==> src/rtl/pipe_stall_ctrl.sv <==
// rtl/pipe_stall_ctrl.sv - pipeline stall merge, exception flush sequencing and stall watchdog
// Optional performance counters are built when PIPE_STALL_PERF_CNT_EN is defined.

module pipe_stall_ctrl #(
   parameter logic [31:0] EXC_VECTOR = 32'h00000020,
   parameter int unsigned MAX_STALL  = 16
) (
   input  logic        clk,
   input  logic        rst,
   input  logic        stallreq_if,
   input  logic        stallreq_id,
   input  logic        stallreq_ex,
   input  logic        stallreq_mem,
   input  logic [31:0] excepttype,
   input  logic [31:0] cp0_epc,
   output logic [5:0]  stall,
   output logic        flush,
   output logic [31:0] new_pc,
   output logic        stall_timeout
`ifdef PIPE_STALL_PERF_CNT_EN
   ,
   output logic [31:0] perf_stall_cycles,
   output logic [15:0] perf_flush_count
`endif
);

   typedef enum logic {ST_RUN = 1'b0, ST_PEND = 1'b1} state_t;

   localparam logic [31:0] EXC_ERET     = 32'h0000000e;
   localparam logic [5:0]  STALL_MEM    = 6'b011111;
   localparam logic [5:0]  STALL_EX     = 6'b001111;
   localparam logic [5:0]  STALL_ID     = 6'b000111;
   localparam logic [5:0]  STALL_IF     = 6'b000011;
   localparam logic [15:0] WD_MAX       = 16'(MAX_STALL);

   state_t      state;
   state_t      state_nxt;
   logic [31:0] pend_type;
   logic [31:0] pend_epc;
   logic [15:0] wd_cnt;
   logic [15:0] wd_cnt_nxt;
   logic        exc_now;

   // eret returns to EPC; every other exception enters the common handler
   function automatic logic [31:0] redirect_target(input logic [31:0] code, input logic [31:0] epc);
      return (code == EXC_ERET) ? epc : EXC_VECTOR;
   endfunction

   assign exc_now = (excepttype != 32'h0);

   // state register
   always_ff @(posedge clk) begin
      if (rst) begin
         state <= ST_RUN;
      end else begin
         state <= state_nxt;
      end
   end

   // next state: defer an exception while the data bus is busy, release it once the bus frees
   always_comb begin
      state_nxt = state;
      case (state)
         ST_RUN:  if (exc_now && stallreq_mem) state_nxt = ST_PEND;
         ST_PEND: if (!stallreq_mem)           state_nxt = ST_RUN;
         default: state_nxt = ST_RUN;
      endcase
   end

   // outputs: flush dominates all stall requests; reset forces everything quiet
   always_comb begin
      stall  = 6'b000000;
      flush  = 1'b0;
      new_pc = 32'h0;
      if (!rst) begin
         case (state)
            ST_RUN: begin
               if (exc_now && !stallreq_mem) begin
                  flush  = 1'b1;
                  new_pc = redirect_target(excepttype, cp0_epc);
               end else if (stallreq_mem) begin
                  stall = STALL_MEM;
               end else if (stallreq_ex) begin
                  stall = STALL_EX;
               end else if (stallreq_id) begin
                  stall = STALL_ID;
               end else if (stallreq_if) begin
                  stall = STALL_IF;
               end
            end
            ST_PEND: begin
               if (stallreq_mem) begin
                  stall = STALL_MEM;
               end else begin
                  flush  = 1'b1;
                  new_pc = redirect_target(pend_type, pend_epc);
               end
            end
            default: begin
               stall = 6'b000000;
            end
         endcase
      end
   end

   // capture the oldest exception when it has to wait for the data bus
   always_ff @(posedge clk) begin
      if (rst) begin
         pend_type <= 32'h0;
         pend_epc  <= 32'h0;
      end else if (state == ST_RUN && exc_now && stallreq_mem) begin
         pend_type <= excepttype;
         pend_epc  <= cp0_epc;
      end
   end

   // watchdog count of consecutive stalled cycles, saturating at the limit
   always_comb begin
      wd_cnt_nxt = 16'h0;
      if (stall != 6'b000000 && !flush) begin
         wd_cnt_nxt = (wd_cnt >= WD_MAX) ? WD_MAX : wd_cnt + 16'd1;
      end
   end

   // watchdog register and sticky timeout flag
   always_ff @(posedge clk) begin
      if (rst) begin
         wd_cnt        <= 16'h0;
         stall_timeout <= 1'b0;
      end else begin
         wd_cnt <= wd_cnt_nxt;
         if (wd_cnt_nxt == WD_MAX) begin
            stall_timeout <= 1'b1;
         end
      end
   end

`ifdef PIPE_STALL_PERF_CNT_EN
   // free-running performance counters, wrapping naturally
   always_ff @(posedge clk) begin
      if (rst) begin
         perf_stall_cycles <= 32'h0;
         perf_flush_count  <= 16'h0;
      end else begin
         if (stall != 6'b000000) perf_stall_cycles <= perf_stall_cycles + 32'd1;
         if (flush)              perf_flush_count  <= perf_flush_count + 16'd1;
      end
   end
`endif

endmodule

==> config.mk <==
export PLATFORM = ihp-sg13g2
export DESIGN_NAME = pipe_stall_ctrl
export DESIGN_NICKNAME = d
export VERILOG_FILES = /design/src/rtl/pipe_stall_ctrl.sv
export SDC_FILE = /design/constraint.sdc
export NUM_CORES = 1
export LEC_CHECK = 0
export BUFFER_PORTS_ARGS = -buffer_cell sg13g2_buf_4
export CAP_MARGIN = 10
export CORE_MARGIN = 30
export CORE_UTILIZATION = 55
export DETAILED_ROUTE_END_ITERATION = 6
export PLACE_DENSITY = 0.82
export SLEW_MARGIN = 25
export SYNTH_ARGS = -nofsm -noshare
export SYNTH_HDL_FRONTEND = slang
export SYNTH_SLANG_ARGS = --single-unit
export TNS_END_PERCENT = 5
==> constraint.sdc <==
create_clock -name clk -period 2 [get_ports clk]
set_clock_uncertainty 0.2 [all_clocks]
set_input_delay 0.1 -clock clk [delete_from_list [all_inputs] [get_ports clk]]
set_output_delay 0.1 -clock clk [all_outputs]
set_load 0.01 [all_outputs]
==> ihp-sg13g2_excerpts/config.mk <==
# Some lines of ihp-sg13g2/config.mk
# The design's config.mk overrides what is set with ?=.
export DONT_USE_CELLS += \
sg13g2_lgcp_1 \
sg13g2_sighold \
sg13g2_slgcp_1 \
sg13g2_dfrbp_2
export IO_PLACER_V ?= Metal2
export IO_PLACER_H ?= Metal3
export CORE_MARGIN ?= 17.5
export PLACE_DENSITY ?= 0.65
export MIN_ROUTING_LAYER    ?= Metal2
export MAX_ROUTING_LAYER    ?= Metal5
==> ihp-sg13g2_excerpts/tech.lef <==
# Some lines of ihp-sg13g2/lef/sg13g2_tech.lef
LAYER Metal1
  TYPE ROUTING ;
  DIRECTION HORIZONTAL ;
  PITCH 0.42 ;
  WIDTH 0.16 ;
END Metal1
LAYER Metal2
  TYPE ROUTING ;
  DIRECTION VERTICAL ;
  PITCH 0.48 ;
  WIDTH 0.20 ;
END Metal2
LAYER Metal3
  TYPE ROUTING ;
  DIRECTION HORIZONTAL ;
  PITCH 0.42 ;
  WIDTH 0.20 ;
END Metal3
LAYER Metal4
  TYPE ROUTING ;
  DIRECTION VERTICAL ;
  PITCH 0.48 ;
  WIDTH 0.20 ;
END Metal4
LAYER Metal5
  TYPE ROUTING ;
  DIRECTION HORIZONTAL ;
  PITCH 0.42 ;
  WIDTH 0.20 ;
END Metal5
# Some lines of ihp-sg13g2/lef/sg13g2_stdcell.lef
SITE CoreSite
  CLASS CORE ;
  SIZE 0.48 BY 3.78 ;
END CoreSite
==> ihp-sg13g2_excerpts/setRC.tcl <==
# Some lines of ihp-sg13g2/setRC.tcl
# kohm/um and pF/um, for estimates until the routed wires are extracted.
set_layer_rc -layer Metal2 -resistance 2.53519E-03 -capacitance 1.69121E-04
set_layer_rc -layer Metal3 -resistance 1.54329E-03 -capacitance 1.82832E-04
set_layer_rc -layer Metal4 -resistance 6.31424E-04 -capacitance 1.66454E-04
set_layer_rc -layer Metal5 -resistance 6.84051E-04 -capacitance 8.57431E-05
set_wire_rc -signal -resistance 2.07259E-03 -capacitance 1.73072E-04
set_wire_rc -clock -resistance 2.48603E-03 -capacitance 1.44812E-04
==> ihp-sg13g2_excerpts/cells.lib <==
/* Parts of the Liberty data used for synthesis and timing (excerpt, values as in the source). It
   holds, for a selection of cell families, the type with the most total area after synthesis (run
   1). It also covers part of the worst setup path after synthesis (run 1). Delay tables are given
   for some arcs of that path. Everything else is left out. */
/* ihp-sg13g2/lib/sg13g2_stdcell_typ_1p20V_25C.lib */
library (sg13g2_stdcell_typ_1p20V_25C) {
  delay_model : table_lookup;
  capacitive_load_unit (1,pf);
  leakage_power_unit : "1pW";
  time_unit : "1ns";
  voltage_unit : "1V";
  nom_temperature : 25;
  nom_voltage : 1.2;
  operating_conditions (sg13g2_stdcell_typ_1p20V_25C) {
    process : 1;
    temperature : 25;
    voltage : 1.2;
  }
  lu_table_template (TIMING_DELAY_7x7ds1) {
    variable_1 : input_net_transition;
    variable_2 : total_output_net_capacitance;
  }
  cell (sg13g2_a21oi_1) {
    area : 9.072;
    cell_leakage_power : 114.477;
    pin (Y) {
      direction : "output";
      function : "!((A1*A2)+B1)";
      max_capacitance : 0.3;
    }
    pin (A1) {
      direction : "input";
      capacitance : 0.00301392;
    }
    pin (A2) {
      direction : "input";
      capacitance : 0.00304949;
    }
    pin (B1) {
      direction : "input";
      capacitance : 0.00287829;
    }
  }
  cell (sg13g2_a21oi_2) {
    area : 14.5152;
    pin (Y) {
      direction : "output";
      function : "!((A1*A2)+B1)";
      max_capacitance : 0.6;
      timing () {
        related_pin : "A1";
        timing_sense : negative_unate;
        timing_type : combinational;
        cell_rise (TIMING_DELAY_7x7ds1) {
          index_1 ("0.0186, 0.0966, 0.174, 0.3294, 0.6408, 1.263, 2.5074");
          index_2 ("0.001, 0.0468, 0.078, 0.1296, 0.216, 0.36, 0.6");
          values ( \
            "0.0426892, 0.17852, 0.269002, 0.418546, 0.668609, 1.08553, 1.78121", \
            "0.0672979, 0.210893, 0.301835, 0.45173, 0.702437, 1.11971, 1.81559", \
            "0.0802396, 0.238021, 0.330107, 0.480263, 0.7311, 1.14825, 1.84389", \
            "0.0951889, 0.285704, 0.384, 0.537452, 0.789222, 1.20678, 1.90207", \
            "0.110399, 0.361723, 0.476112, 0.64425, 0.905577, 1.32634, 2.02224", \
            "0.124845, 0.46811, 0.612654, 0.813549, 1.10723, 1.55231, 2.25791", \
            "0.1438, 0.608124, 0.804323, 1.06648, 1.4228, 1.93615, 2.69882" \
          );
        }
      }
    }
    pin (A1) {
      direction : "input";
      capacitance : 0.00581304;
    }
    pin (A2) {
      direction : "input";
      capacitance : 0.00608028;
    }
    pin (B1) {
      direction : "input";
      capacitance : 0.00564011;
    }
  }
  cell (sg13g2_buf_8) {
    area : 23.5872;
    cell_leakage_power : 692.69;
    pin (X) {
      direction : "output";
      function : "A";
      max_capacitance : 2.4;
    }
    pin (A) {
      direction : "input";
      capacitance : 0.00856578;
    }
  }
  cell (sg13g2_dfrbpq_1) {
    area : 48.9888;
    cell_leakage_power : 510.516;
    pin (Q) {
      direction : "output";
      function : "IQ";
      max_capacitance : 0.3;
      timing () {
        related_pin : "CLK";
        timing_sense : non_unate;
        timing_type : rising_edge;
        cell_fall (TIMING_DELAY_7x7ds1) {
          index_1 ("0.0186, 0.0966, 0.174, 0.3294, 0.6408, 1.263, 2.5074");
          index_2 ("0.001, 0.0234, 0.039, 0.0648, 0.108, 0.18, 0.3");
          values ( \
            "0.154285, 0.209118, 0.243731, 0.300859, 0.396453, 0.555453, 0.820278", \
            "0.191894, 0.246853, 0.281603, 0.338701, 0.434144, 0.593605, 0.857955", \
            "0.217177, 0.272107, 0.306819, 0.363899, 0.459339, 0.618299, 0.883161", \
            "0.253708, 0.308658, 0.343414, 0.400468, 0.495945, 0.654813, 0.919667", \
            "0.304544, 0.359502, 0.394272, 0.451322, 0.546755, 0.705678, 0.97054", \
            "0.373717, 0.428682, 0.463415, 0.520528, 0.615938, 0.774976, 1.03977", \
            "0.460282, 0.51517, 0.549932, 0.607023, 0.702482, 0.861511, 1.12629" \
          );
        }
      }
    }
    pin (CLK) {
      direction : "input";
      capacitance : 0.00276968;
    }
    pin (D) {
      direction : "input";
      capacitance : 0.00141962;
    }
    pin (RESET_B) {
      direction : "input";
      capacitance : 0.00508666;
    }
    ff (IQ,IQN) {
      clear : "RESET_B'";
      clocked_on : "CLK";
      next_state : "D";
    }
  }
  cell (sg13g2_nand3_1) {
    area : 9.072;
    cell_leakage_power : 87.1848;
    pin (Y) {
      direction : "output";
      function : "!(A*B*C)";
      max_capacitance : 0.3;
    }
    pin (A) {
      direction : "input";
      capacitance : 0.00287977;
    }
    pin (B) {
      direction : "input";
      capacitance : 0.00300949;
    }
    pin (C) {
      direction : "input";
      capacitance : 0.00297917;
    }
  }
  cell (sg13g2_nand4_1) {
    area : 10.8864;
    pin (Y) {
      direction : "output";
      function : "!(A*B*C*D)";
      max_capacitance : 0.3;
      timing () {
        related_pin : "D";
        timing_sense : negative_unate;
        timing_type : combinational;
        cell_fall (TIMING_DELAY_7x7ds1) {
          index_1 ("0.0186, 0.0966, 0.174, 0.3294, 0.6408, 1.263, 2.5074");
          index_2 ("0.001, 0.0234, 0.039, 0.0648, 0.108, 0.18, 0.3");
          values ( \
            "0.0829563, 0.26089, 0.383439, 0.585524, 0.924268, 1.4886, 2.429", \
            "0.108794, 0.289985, 0.412895, 0.615797, 0.954387, 1.51909, 2.45905", \
            "0.1265, 0.313436, 0.436884, 0.639755, 0.978807, 1.54337, 2.48389", \
            "0.15249, 0.354015, 0.480567, 0.684932, 1.02435, 1.58912, 2.53059", \
            "0.187634, 0.422377, 0.557601, 0.77073, 1.11463, 1.68012, 2.62139", \
            "0.228723, 0.531543, 0.685669, 0.918641, 1.28188, 1.86062, 2.80524", \
            "0.284925, 0.693449, 0.885356, 1.15815, 1.56272, 2.18255, 3.1595" \
          );
        }
      }
    }
    pin (A) {
      direction : "input";
      capacitance : 0.00287103;
    }
    pin (B) {
      direction : "input";
      capacitance : 0.00301034;
    }
    pin (C) {
      direction : "input";
      capacitance : 0.00302907;
    }
    pin (D) {
      direction : "input";
      capacitance : 0.00299934;
    }
  }
  cell (sg13g2_o21ai_1) {
    area : 9.072;
    cell_leakage_power : 126.64;
    pin (Y) {
      direction : "output";
      function : "!((A1+A2)*B1)";
      max_capacitance : 0.3;
    }
    pin (A1) {
      direction : "input";
      capacitance : 0.00337155;
    }
    pin (A2) {
      direction : "input";
      capacitance : 0.0033406;
    }
    pin (B1) {
      direction : "input";
      capacitance : 0.00320963;
    }
  }
}
* The excerpt's cells in the synthesized netlist (run 1) *
cells by type
  library cell      number  area (µm²)
  dfrbpq_1          71      3478.2
  a21oi_1           68      616.9
  o21ai_1           67      607.8
  nand3_1           62      562.5
  a21oi_2           31      450.0
  buf_8             13      306.6
  nand4_1           7       76.2
  other types (25)  166     1778.1
  all cells         485     7876.3

* Worst setup path after synthesis (run 1), arc by arc *
Ideal clock, no wire load.

launch
  path type = register to output
  clock arrival at the launching flip-flop = 0.0000 ns

arcs
  library cell  timing arc  transitions   input slew (ns)  fanout  output load (pF)  cell delay (ns)
  dfrbpq_1      CLK -> Q    rise -> fall  0.0000           2       0.0090            0.1648
  nor4_2        A -> Y      fall -> rise  0.0373           1       0.0031            0.1300
  nand4_1       D -> Y      rise -> fall  0.0906           1       0.0058            0.1458
  nor4_2        A -> Y      fall -> rise  0.1044           5       0.0323            0.3267
  buf_8         A -> X      rise -> rise  0.3292           10      0.0308            0.1667
  nand3b_1      B -> Y      rise -> fall  0.0426           1       0.0059            0.0940
  a21oi_2       A1 -> Y     fall -> rise  0.0775           1       0.0100            0.0891

end of the path
  data arrival time = 1.1171 ns
  required time = 1.7000 ns
  path slack = 0.5829 ns

==> flow_metrics.tcl, run 1 <==
set metrics [dict create \
    cts_made_buffers 17 \
    synth_area_leaders "dfrbpq_1 44%, a21oi_1 7.8%, o21ai_1 7.7%" \
    crit_buf_inv 3 \
    synth_area_um2 7880 \
    track_usage_pct 8.85 \
    io_pins 110 \
    power_density_nw_per_um2 296 \
    drive_above_1_share_pct 28.6 \
    r2r_cells 6 \
    rr_endpoint "pend_epc[0]$_SDFFE_PP0P_" \
    synth.distinct_cells 32 \
    fin_tns_setup_ns 0 \
    yosys.area.top_type "dfrbpq_1" \
    port_buffers 108 \
    crit_family "simple AND/OR/NAND/NOR gates" \
    clockBufferDepth 2 \
    synth_comb_area_leader "simple AND/OR/NAND/NOR gates" \
    final_core_util_pct 83.7 \
    finalSetupViolCount 0 \
    crit_chain "nor4_2, nand4_1, nor4_2, buf_8, buf_2, nand3b_1, a21oi_2, buf_4" \
    worst_hold_path_type "in2reg" \
    die-area_um2 32300 \
    postPlaceCellArea_um2 9870 \
    yosys.area_share.simple_pct 24.7 \
    synth_mux_area_share_pct 0 \
    worst_slack_ns 0.0785 \
    crit_path_max_fanout 8 \
    ys.warnings.count 1 \
    synthXorXnorAreaFrac_pct 0.553 \
    crit_required_ns 1.70 \
    cp_common_cell "nor4_2" \
    cp_data_arrival_time_ns 1.62 \
    critPathCaptureType "primary output" \
    power_leakage_nw 255 \
    ys.flop_type "dfrbpq_1" \
    finalMaxSlewViolations 0 \
    crit_type "reg2out" \
    startpoint_type "flop" \
    ys_ff_latch 71 \
    r2r_setup_slack_ns 0.21 \
    htreeDepth 4 \
    holdPathEnd "state$_SDFF_PP0_" \
    ir_worst_vdd_v 0.00921 \
    wl_um 21500 \
    yosysTopAreaCellShare_pct 44.2 \
    area_growth_pct 48.2 \
    grt_pass1_wl_um 32000 \
    max_stage_delay_ns 0.20 \
    initial_core_util_pct 56.5 \
    worstHoldStart "excepttype[22]" \
    dp_hpwl_um 15300 \
    syn_avg_cell_area_um2 16.2 \
    cts_root_buf "buf_4" \
    fmax_ghz 0.520 \
    cap_violations 0 \
    drc 0 \
    via_per_inst 6.01 \
    num-nets-final 850 \
    worst_slew_pin_slew_ns 0.279 \
    cp_slowest_cell "nor4_2" \
    die_h_um 180 \
    drt_iter0_markers 345 \
    vias 4726 \
    drtPass1Iterations 4 \
    gp_congestion 0.566 \
    relSlewSlack_pct 88.9 \
    n_tap_cell 0 \
    num_rows 31 \
    wl_per_cell_um 27.3 \
    rsz0062_at_grt "yes" \
    antenna_found_initial 0 \
    period_share_pct 96.1 \
    seq_area_frac_synth_pct 44.2 \
    outcome "finished with violations" \
    grt_start_max_net_pins 17 \
    ant_nets 0 \
    clock-sinks 71 \
    min_path_cells 6 \
    clk_latency_ns 0.33 \
    synth_compound_gate_area_share_pct 21.6 \
    hold_viol 0 \
    synth_cells 485 \
    gr-total-overflow 0 \
    grt_pass1_vias 4681 \
    core-area_um2 13900 \
    die_w_um 180 \
    violations "max-fanout violations" \
    r2r-start "state$_SDFF_PP0_" \
    cts_tree "done" \
    drv_fanout 1 \
    diodes 0 \
    dp_slack_ns 0.252 \
    design_area_um2 11700 \
    period_needed_ns 1.92 \
    path_clk_slew_ns 0.03 \
]
[power breakdown]
part | internal [mW] | total [mW] | switching (mW)
Combinational | 0.210 | 0.386 | 0.176
Sequential | 2.01 | 2.03 | 0.0279
Clock | 0.616 | 1.03 | 0.418
Total | 2.83 | 3.45 | 0.622
[layer usage]
metal   vias to the layer above  wire length (um)  GRT usage (%)
Metal1                     2328                 -              -
Metal2                     2199             12000           24.4
Metal3                      199              8470           12.3
Metal4                        0              1090          0.126
Metal5                        -                 0              0
[worst max path at each step]
stage	slack (ns)	depth (start not counted)	startpoint	end
CTS	-0.03	8	pend_type[21]$_SDFFE_PP0P_	new_pc[7]
global route	-0.02	8	pend_type[29]$_SDFFE_PP0P_	new_pc[30]
floorplan	0.58	6	pend_type[16]$_SDFFE_PP0P_	new_pc[10]
global placement	0.29	8	excepttype[27]	pend_epc[26]$_SDFFE_PP0P_
finish	0.08	8	pend_type[16]$_SDFFE_PP0P_	new_pc[28]
detailed placement	0.25	9	excepttype[23]	new_pc[29]
[metrics by stage]
step	hold slack [ns]	power (mW)	instances
final	0.0444	3.45	787
after global routing	0.0600	3.55	787
after CTS	0.0368	3.43	781
after detailed placement	0.0575	2.33	683
after global placement	0.0532	2.32	683
after floorplan	0.00576	2.18	555
[layout make-up]
class | count | area [um^2]
multi-input cells | 351 | 3710
flip-flops and latches | 71 | 3490
repair buffers | 259 | 3470
fillers | 487 | 2270
tie cells | 72 | 523
clock buffers | 17 | 392
clock inverters | 9 | 49.0
inverters | 8 | 43.5
[logic make-up (layout without fill, tap and decap cells)]
family / Yosys count / count (layout)
AOI/OAI and AO/OA: 168 / 168
xor gates and xnor gates: 3 / 3
buffers and inverters: 61 / 293
DFF: 71 / 71
other: 2 / 72
and+or+nand+nor: 180 / 180
[registers in the layout, summed over array words and instances (netlist names)]
signal	cells
state	1
wd_cnt	5
pend_type	32
stall_timeout	1
pend_epc	32
[cells in the final DEF (no fill, tap or decap), drive strengths merged, types with 17 or more instances in the layout]
cell / count
nand2: 36
buf: 204
nand3b: 31
a21oi: 99
o21ai: 67
tiehi: 71
nand3: 62
dlygate4sd3: 72
dfrbpq: 71
inv: 17
[worst min-delay path, cell delays in order]
cell	delay, ns
buf_4	0.07
nor4_2	0.03
nand4_1	0.09
buf_1	0.10
nor2_2	0.06
a21oi_1	0.06
[repair_timing]
action                                 4_1_cts  5_1_grt
setup buffers                                0        6
gates resized for setup                      3       20
hold buffers                                72        0
setup endpoints to repair                   24       31
pin swaps                                    0        9
endpoints found under the hold margin       71        0
cloned                                       0        0
[synth_stat cells, drive strengths merged (2+ instances only)]
| library cell | count |
|---|---|
| or2 | 2 |
| xor2 | 2 |
| nand3b | 31 |
| nand4 | 7 |
| or3 | 3 |
| o21ai | 67 |
| nand3 | 62 |
| inv | 8 |
| a21oi | 99 |
| nor2b | 3 |
| nor2 | 9 |
| buf | 53 |
| nand2b | 5 |
| nor3 | 5 |
| dfrbpq | 71 |
| nand2 | 36 |
| nor4 | 16 |
Power figures use the tool's default switching activity.
==> run 2, diff against run 1 <==
--- a/config.mk
+++ b/config.mk
@@ -8,9 +8,9 @@
 export BUFFER_PORTS_ARGS = -buffer_cell sg13g2_buf_4
 export CAP_MARGIN = 10
 export CORE_MARGIN = 30
-export CORE_UTILIZATION = 55
+export CORE_UTILIZATION = 52
 export DETAILED_ROUTE_END_ITERATION = 6
-export PLACE_DENSITY = 0.82
+export PLACE_DENSITY = 0.78
 export SLEW_MARGIN = 25
 export SYNTH_ARGS = -nofsm -noshare
 export SYNTH_HDL_FRONTEND = slang
==> run 2 against run 1 <==
The flow finishes with violations (negative hold slack, max-fanout violations). Worst setup slack got worse by 0.025 ns. Non-clock buffer count decreased by 1. Maximum frequency decreased by 1.3%. Worst hold slack got worse by 0.046 ns. Cell area increased by 0.73%. Highest routed layer is now Metal5. Critical endpoint is now new_pc[31]. Via count decreased by 4.1%.
==> flow_metrics.tcl, run 2 (same netlist as run 1, synthesis figures left out) <==
set metrics [dict create \
    outcome "finished with violations" \
    violations "negative hold slack, max-fanout violations" \
    ant_nets 0 \
    initial_core_util_pct 53.2 \
    drv_fanout 1 \
    die_w_um 183 \
    crit_type "reg2out" \
    max_stage_delay_ns 0.19 \
    antenna_found_initial 0 \
    timing.hold.ws_ns -0.00198 \
    htreeDepth 4 \
    crit_path_max_fanout 8 \
    wl_um 20400 \
    clock-sinks 71 \
    startpoint_type "flop" \
    fmax_ghz 0.514 \
    gp_congestion 0.552 \
    critPathLaunch "pend_type[18]$_SDFFE_PP0P_" \
    hold_viol 1 \
    finalSetupViolCount 0 \
    fin_total_pwr_mw 3.42 \
    path_clk_slew_ns 0.03 \
    track_usage_pct 8.11 \
    cp_slowest_cell "dfrbpq_1" \
    fillCellCount 591 \
    area_growth_pct 49.3 \
    cts_tree "done" \
    via_per_inst 5.77 \
    ir_worst_vdd_v 0.00445 \
    largestRegisters "pend_epc (32), pend_type (32), wd_cnt (5)" \
    wl_per_cell_um 25.9 \
    num-nets-final 849 \
    crit_chain "nor4_2, nand4_1, nor4_2, buf_2, buf_8, buf_8, nand3b_1, a21oi_2, buf_4" \
    cts_made_buffers 17 \
    drtPass1Iterations 4 \
    critPathCaptureType "primary output" \
    layout_commonest_cell "buf_4" \
    clk_latency_ns 0.33 \
    die-area_um2 33500 \
    grt_pass1_vias 4684 \
    core-area_um2 14800 \
    rsz0062_at_grt "yes" \
    n_tap_cell 0 \
    drc 0 \
    relSlewSlack_pct 86.2 \
    vias 4534 \
    r2r-start "state$_SDFF_PP0_" \
    r2r_setup_slack_ns 0.11 \
    layout_common_cells "101 x buf_4, 74 x dlygate4sd3_1, 71 x tiehi" \
    drt_iter0_markers 237 \
    period_share_pct 97.3 \
    clockBufferDepth 2 \
    diodes 0 \
    power_density_nw_per_um2 291 \
    period_needed_ns 1.95 \
    r2r_cells 6 \
    drive_above_1_share_pct 28.0 \
    worst_slew_pin_slew_ns 0.345 \
    grt_start_max_net_pins 17 \
    gr-total-overflow 0 \
    finalMaxSlewViolations 0 \
    min_path_cells 4 \
    crit_required_ns 1.70 \
    cp_data_arrival_time_ns 1.65 \
    cts_root_buf "buf_4" \
    num_rows 32 \
    cap_violations 0 \
    worst_hold_path_type "in2reg" \
    rr_endpoint "pend_type[19]$_SDFFE_PP0P_" \
    port_buffers 108 \
    power_leakage_nw 298 \
    dp_hpwl_um 15200 \
    grt_pass1_wl_um 31100 \
    crit_end "new_pc[31]" \
    io_pins 110 \
    die_h_um 183 \
]
## run 2: metrics by stage
step	setup TNS [ns]	util, %	setup slack (ns)	std cells	instance area (um^2)
floorplan	0	-	0.583	555	8380
global placement	0	66.6	0.234	683	9860
detailed placement	0	66.6	0.171	683	9860
CTS	0	77.9	0.00156	783	11500
global route	-1.10	79.4	-0.0677	786	11800
finish	0	79.4	0.0539	786	11800
## run 2: worst min path at each step
stage | start | slack (ns) | endpoint
CTS | stallreq_mem | 0.0003 | state$_SDFF_PP0_
global route | stallreq_mem | 0.002 | state$_SDFF_PP0_
global placement | rst | 0.06 | pend_epc[0]$_SDFFE_PP0P_
finish | stallreq_mem | -0.002 | state$_SDFF_PP0_
floorplan | excepttype[1] | 0.006 | pend_type[1]$_SDFFE_PP0P_
detailed placement | rst | 0.07 | pend_epc[0]$_SDFFE_PP0P_
## run 2: cell type report
cell class | count | area, um^2 | area share [%]
repair buffers | 258 | 3560 | 30.3
flip-flops and latches | 71 | 3480 | 29.6
clock inverters | 9 | 49.0 | 0.417
inverters | 8 | 43.5 | 0.370
clock buffers | 17 | 392 | 3.33
tie cells | 72 | 523 | 4.44
multi-input cells | 351 | 3710 | 31.5
## run 2: timing repair
action	CTS	global route
resized for setup	5	27
hold buffers	74	0
endpoints found under the setup margin	25	35
pin swaps	3	6
setup buffers	0	3
endpoints found under the hold margin	71	0
## run 2: power by group
part | total (mW) | switching (mW) | internal, mW
sequential | 2.03 | 0.0271 | 2.01
clock | 1.01 | 0.395 | 0.616
combinational | 0.381 | 0.170 | 0.211
total | 3.42 | 0.592 | 2.83
## run 2: routing by layer
| metal | vias to the layer above | wire length, um | track usage (%) |
|---|---|---|---|
| Metal5 | - | 23 | 0 |
| Metal4 | 4 | 668 | 0 |
| Metal3 | 128 | 8120 | 11.9 |
| Metal2 | 2075 | 11600 | 21.7 |
| Metal1 | 2327 | - | - |
## run 2: critical path: cells and delay by family (launching register included)
| kind | cells | cell delay (ns) |
|---|---|---|
| DFF | 1 | 0.19 |
| buffers and inverters | 4 | 0.40 |
| and+or+nand+nor | 4 | 0.64 |
| AOI/OAI and AO/OA | 1 | 0.09 |
==> run 3, diff against run 2 <==
--- a/config.mk
+++ b/config.mk
@@ -10,6 +10,7 @@
 export CORE_MARGIN = 30
 export CORE_UTILIZATION = 52
 export DETAILED_ROUTE_END_ITERATION = 6
+export HOLD_SLACK_MARGIN = 0.03
 export PLACE_DENSITY = 0.78
 export SLEW_MARGIN = 25
 export SYNTH_ARGS = -nofsm -noshare
==> run 3 against run 2 <==
The run ends with max-fanout violations unresolved. Clock power hardly changed. Global-route usage did not move. Die area unchanged. Cell area grew 0.14%. Cell count grew 0.13%. Worst setup slack lost 0.011 ns. Critical path depth did not move. Sequential share of layout area about the same. Via count barely moved. Combinational power barely moved. First-iteration DRC count is 3.4% lower. Maximum frequency is 0.55% lower.
==> flow_metrics.tcl, run 3 (same netlist as run 1, synthesis figures left out) <==
set metrics [dict create \
    grt_start_max_net_pins 17 \
    grt_busiest_layer "Metal2" \
    critPathCaptureType "primary output" \
    finalSetupViolCount 0 \
    metal2_usage_pct 21.7 \
    use_metal4_pct 0 \
    die_h_um 183 \
    grt_pass1_wl_um 31100 \
    area_growth_pct 49.5 \
    track_usage_pct 8.11 \
    period_needed_ns 1.96 \
    ant_nets 0 \
    antenna_found_initial 0 \
    die_w_um 183 \
    n_tap_cell 0 \
    dpl.cell_count 683 \
    drv_fanout 1 \
    cts_made_buffers 17 \
    vias 4536 \
    drtPass1Iterations 4 \
    hold_viol 0 \
    cts_root_buf "buf_4" \
    fin_total_pwr_mw 3.43 \
    worst_hold_path_type "in2reg" \
    cts_tree "done" \
    postPlaceCellArea_um2 9860 \
    dp_slack_ns 0.171 \
    via_per_inst 5.76 \
    layout_commonest_cell "buf_4" \
    core-area_um2 14800 \
    startpoint_type "flop" \
    worst_slew_pin_slew_ns 0.344 \
    outcome "finished with violations" \
    drc 0 \
    fillCellCount 587 \
    crit_type "reg2out" \
    gr-total-overflow 0 \
    cap_violations 0 \
    power_density_nw_per_um2 291 \
    die-area_um2 33500 \
    design_area_um2 11800 \
    relSlewSlack_pct 86.3 \
    layout_common_cells "101 x buf_4, 75 x dlygate4sd3_1, 71 x tiehi" \
    period_share_pct 97.8 \
    cp_data_arrival_time_ns 1.66 \
    htreeDepth 4 \
    crit_required_ns 1.70 \
    fin_tns_setup_ns 0 \
    grt_pass1_vias 4684 \
    num_rows 32 \
    io_pins 110 \
    gp_congestion 0.552 \
    violations "max-fanout violations" \
    final_core_util_pct 79.5 \
    timing.hold.ws_ns 0.0403 \
    fmax_ghz 0.511 \
    power_leakage_nw 298 \
    diodes 0 \
    initial_core_util_pct 53.2 \
    rsz0062_at_grt "yes" \
    worst_slack_ns 0.0432 \
    finalNonFillerCells 787 \
    metal3_usage_pct 11.9 \
    finalMaxSlewViolations 0 \
    drt_iter0_markers 229 \
    ir_worst_vdd_v 0.00313 \
    largestRegisters "pend_epc (32), pend_type (32), wd_cnt (5)" \
    crit_path_max_fanout 8 \
    wl_um 20400 \
    clockBufferDepth 2 \
    clock-sinks 71 \
    num-nets-final 850 \
    path_clk_slew_ns 0.03 \
    drive_above_1_share_pct 28.0 \
    wl_per_cell_um 26.0 \
    port_buffers 108 \
    dp_hpwl_um 15200 \
    clk_latency_ns 0.33 \
]
-- run 3: final timing paths --
| kind | slack, ns | depth (start not counted) | end | startpoint |
|---|---|---|---|---|
| worst min-delay path | 0.04 | 4 | wd_cnt[4]$_SDFF_PP0_ | stallreq_mem |
| worst min register to register | 0.11 | 2 | pend_epc[31]$_SDFFE_PP0P_ | pend_epc[31]$_SDFFE_PP0P_ |
| worst max register to register | 0.10 | 6 | pend_type[19]$_SDFFE_PP0P_ | state$_SDFF_PP0_ |
| worst max-delay path | 0.04 | 9 | new_pc[31] | pend_type[23]$_SDFFE_PP0P_ |
-- run 3: repair_timing --
| action | in CTS | in global routing |
|---|---|---|
| setup endpoints to repair | 25 | 35 |
| cloned | 0 | 0 |
| setup buffers | 0 | 3 |
| resized for setup | 5 | 27 |
| endpoints found under the hold margin | 71 | 0 |
| pin swaps | 3 | 6 |
| hold buffers | 75 | 0 |
-- run 3: metal layers --
layer	vias up	wire length (um)
Metal1	2324	-
Metal2	2094	11800
Metal3	115	8120
Metal4	3	526
Metal5	-	5
-- run 3: where the power goes --
| part | switching (mW) | internal [mW] | total, mW |
|---|---|---|---|
| logic | 0.171 | 0.212 | 0.383 |
| clock network | 0.399 | 0.616 | 1.02 |
| registers | 0.0271 | 2.01 | 2.03 |
| total | 0.597 | 2.83 | 3.43 |
-- run 3: cell type report --
class	instances	area, um^2	area share (%)
tie cells	72	523	4.44
repair buffers	259	3580	30.4
clock inverters	9	49.0	0.416
multi-input cells	351	3710	31.5
clock buffers	17	392	3.33
flip-flops and latches	71	3480	29.6
inverters	8	43.5	0.370
-- run 3: worst max-delay path, stage by stage (launching register included) --
cell      delay, ns
dfrbpq_1       0.20
nor4_2         0.17
nand4_1        0.16
nor4_2         0.19
buf_2          0.13
buf_8          0.08
buf_8          0.08
nand3b_1       0.11
a21oi_2        0.08
buf_4          0.11
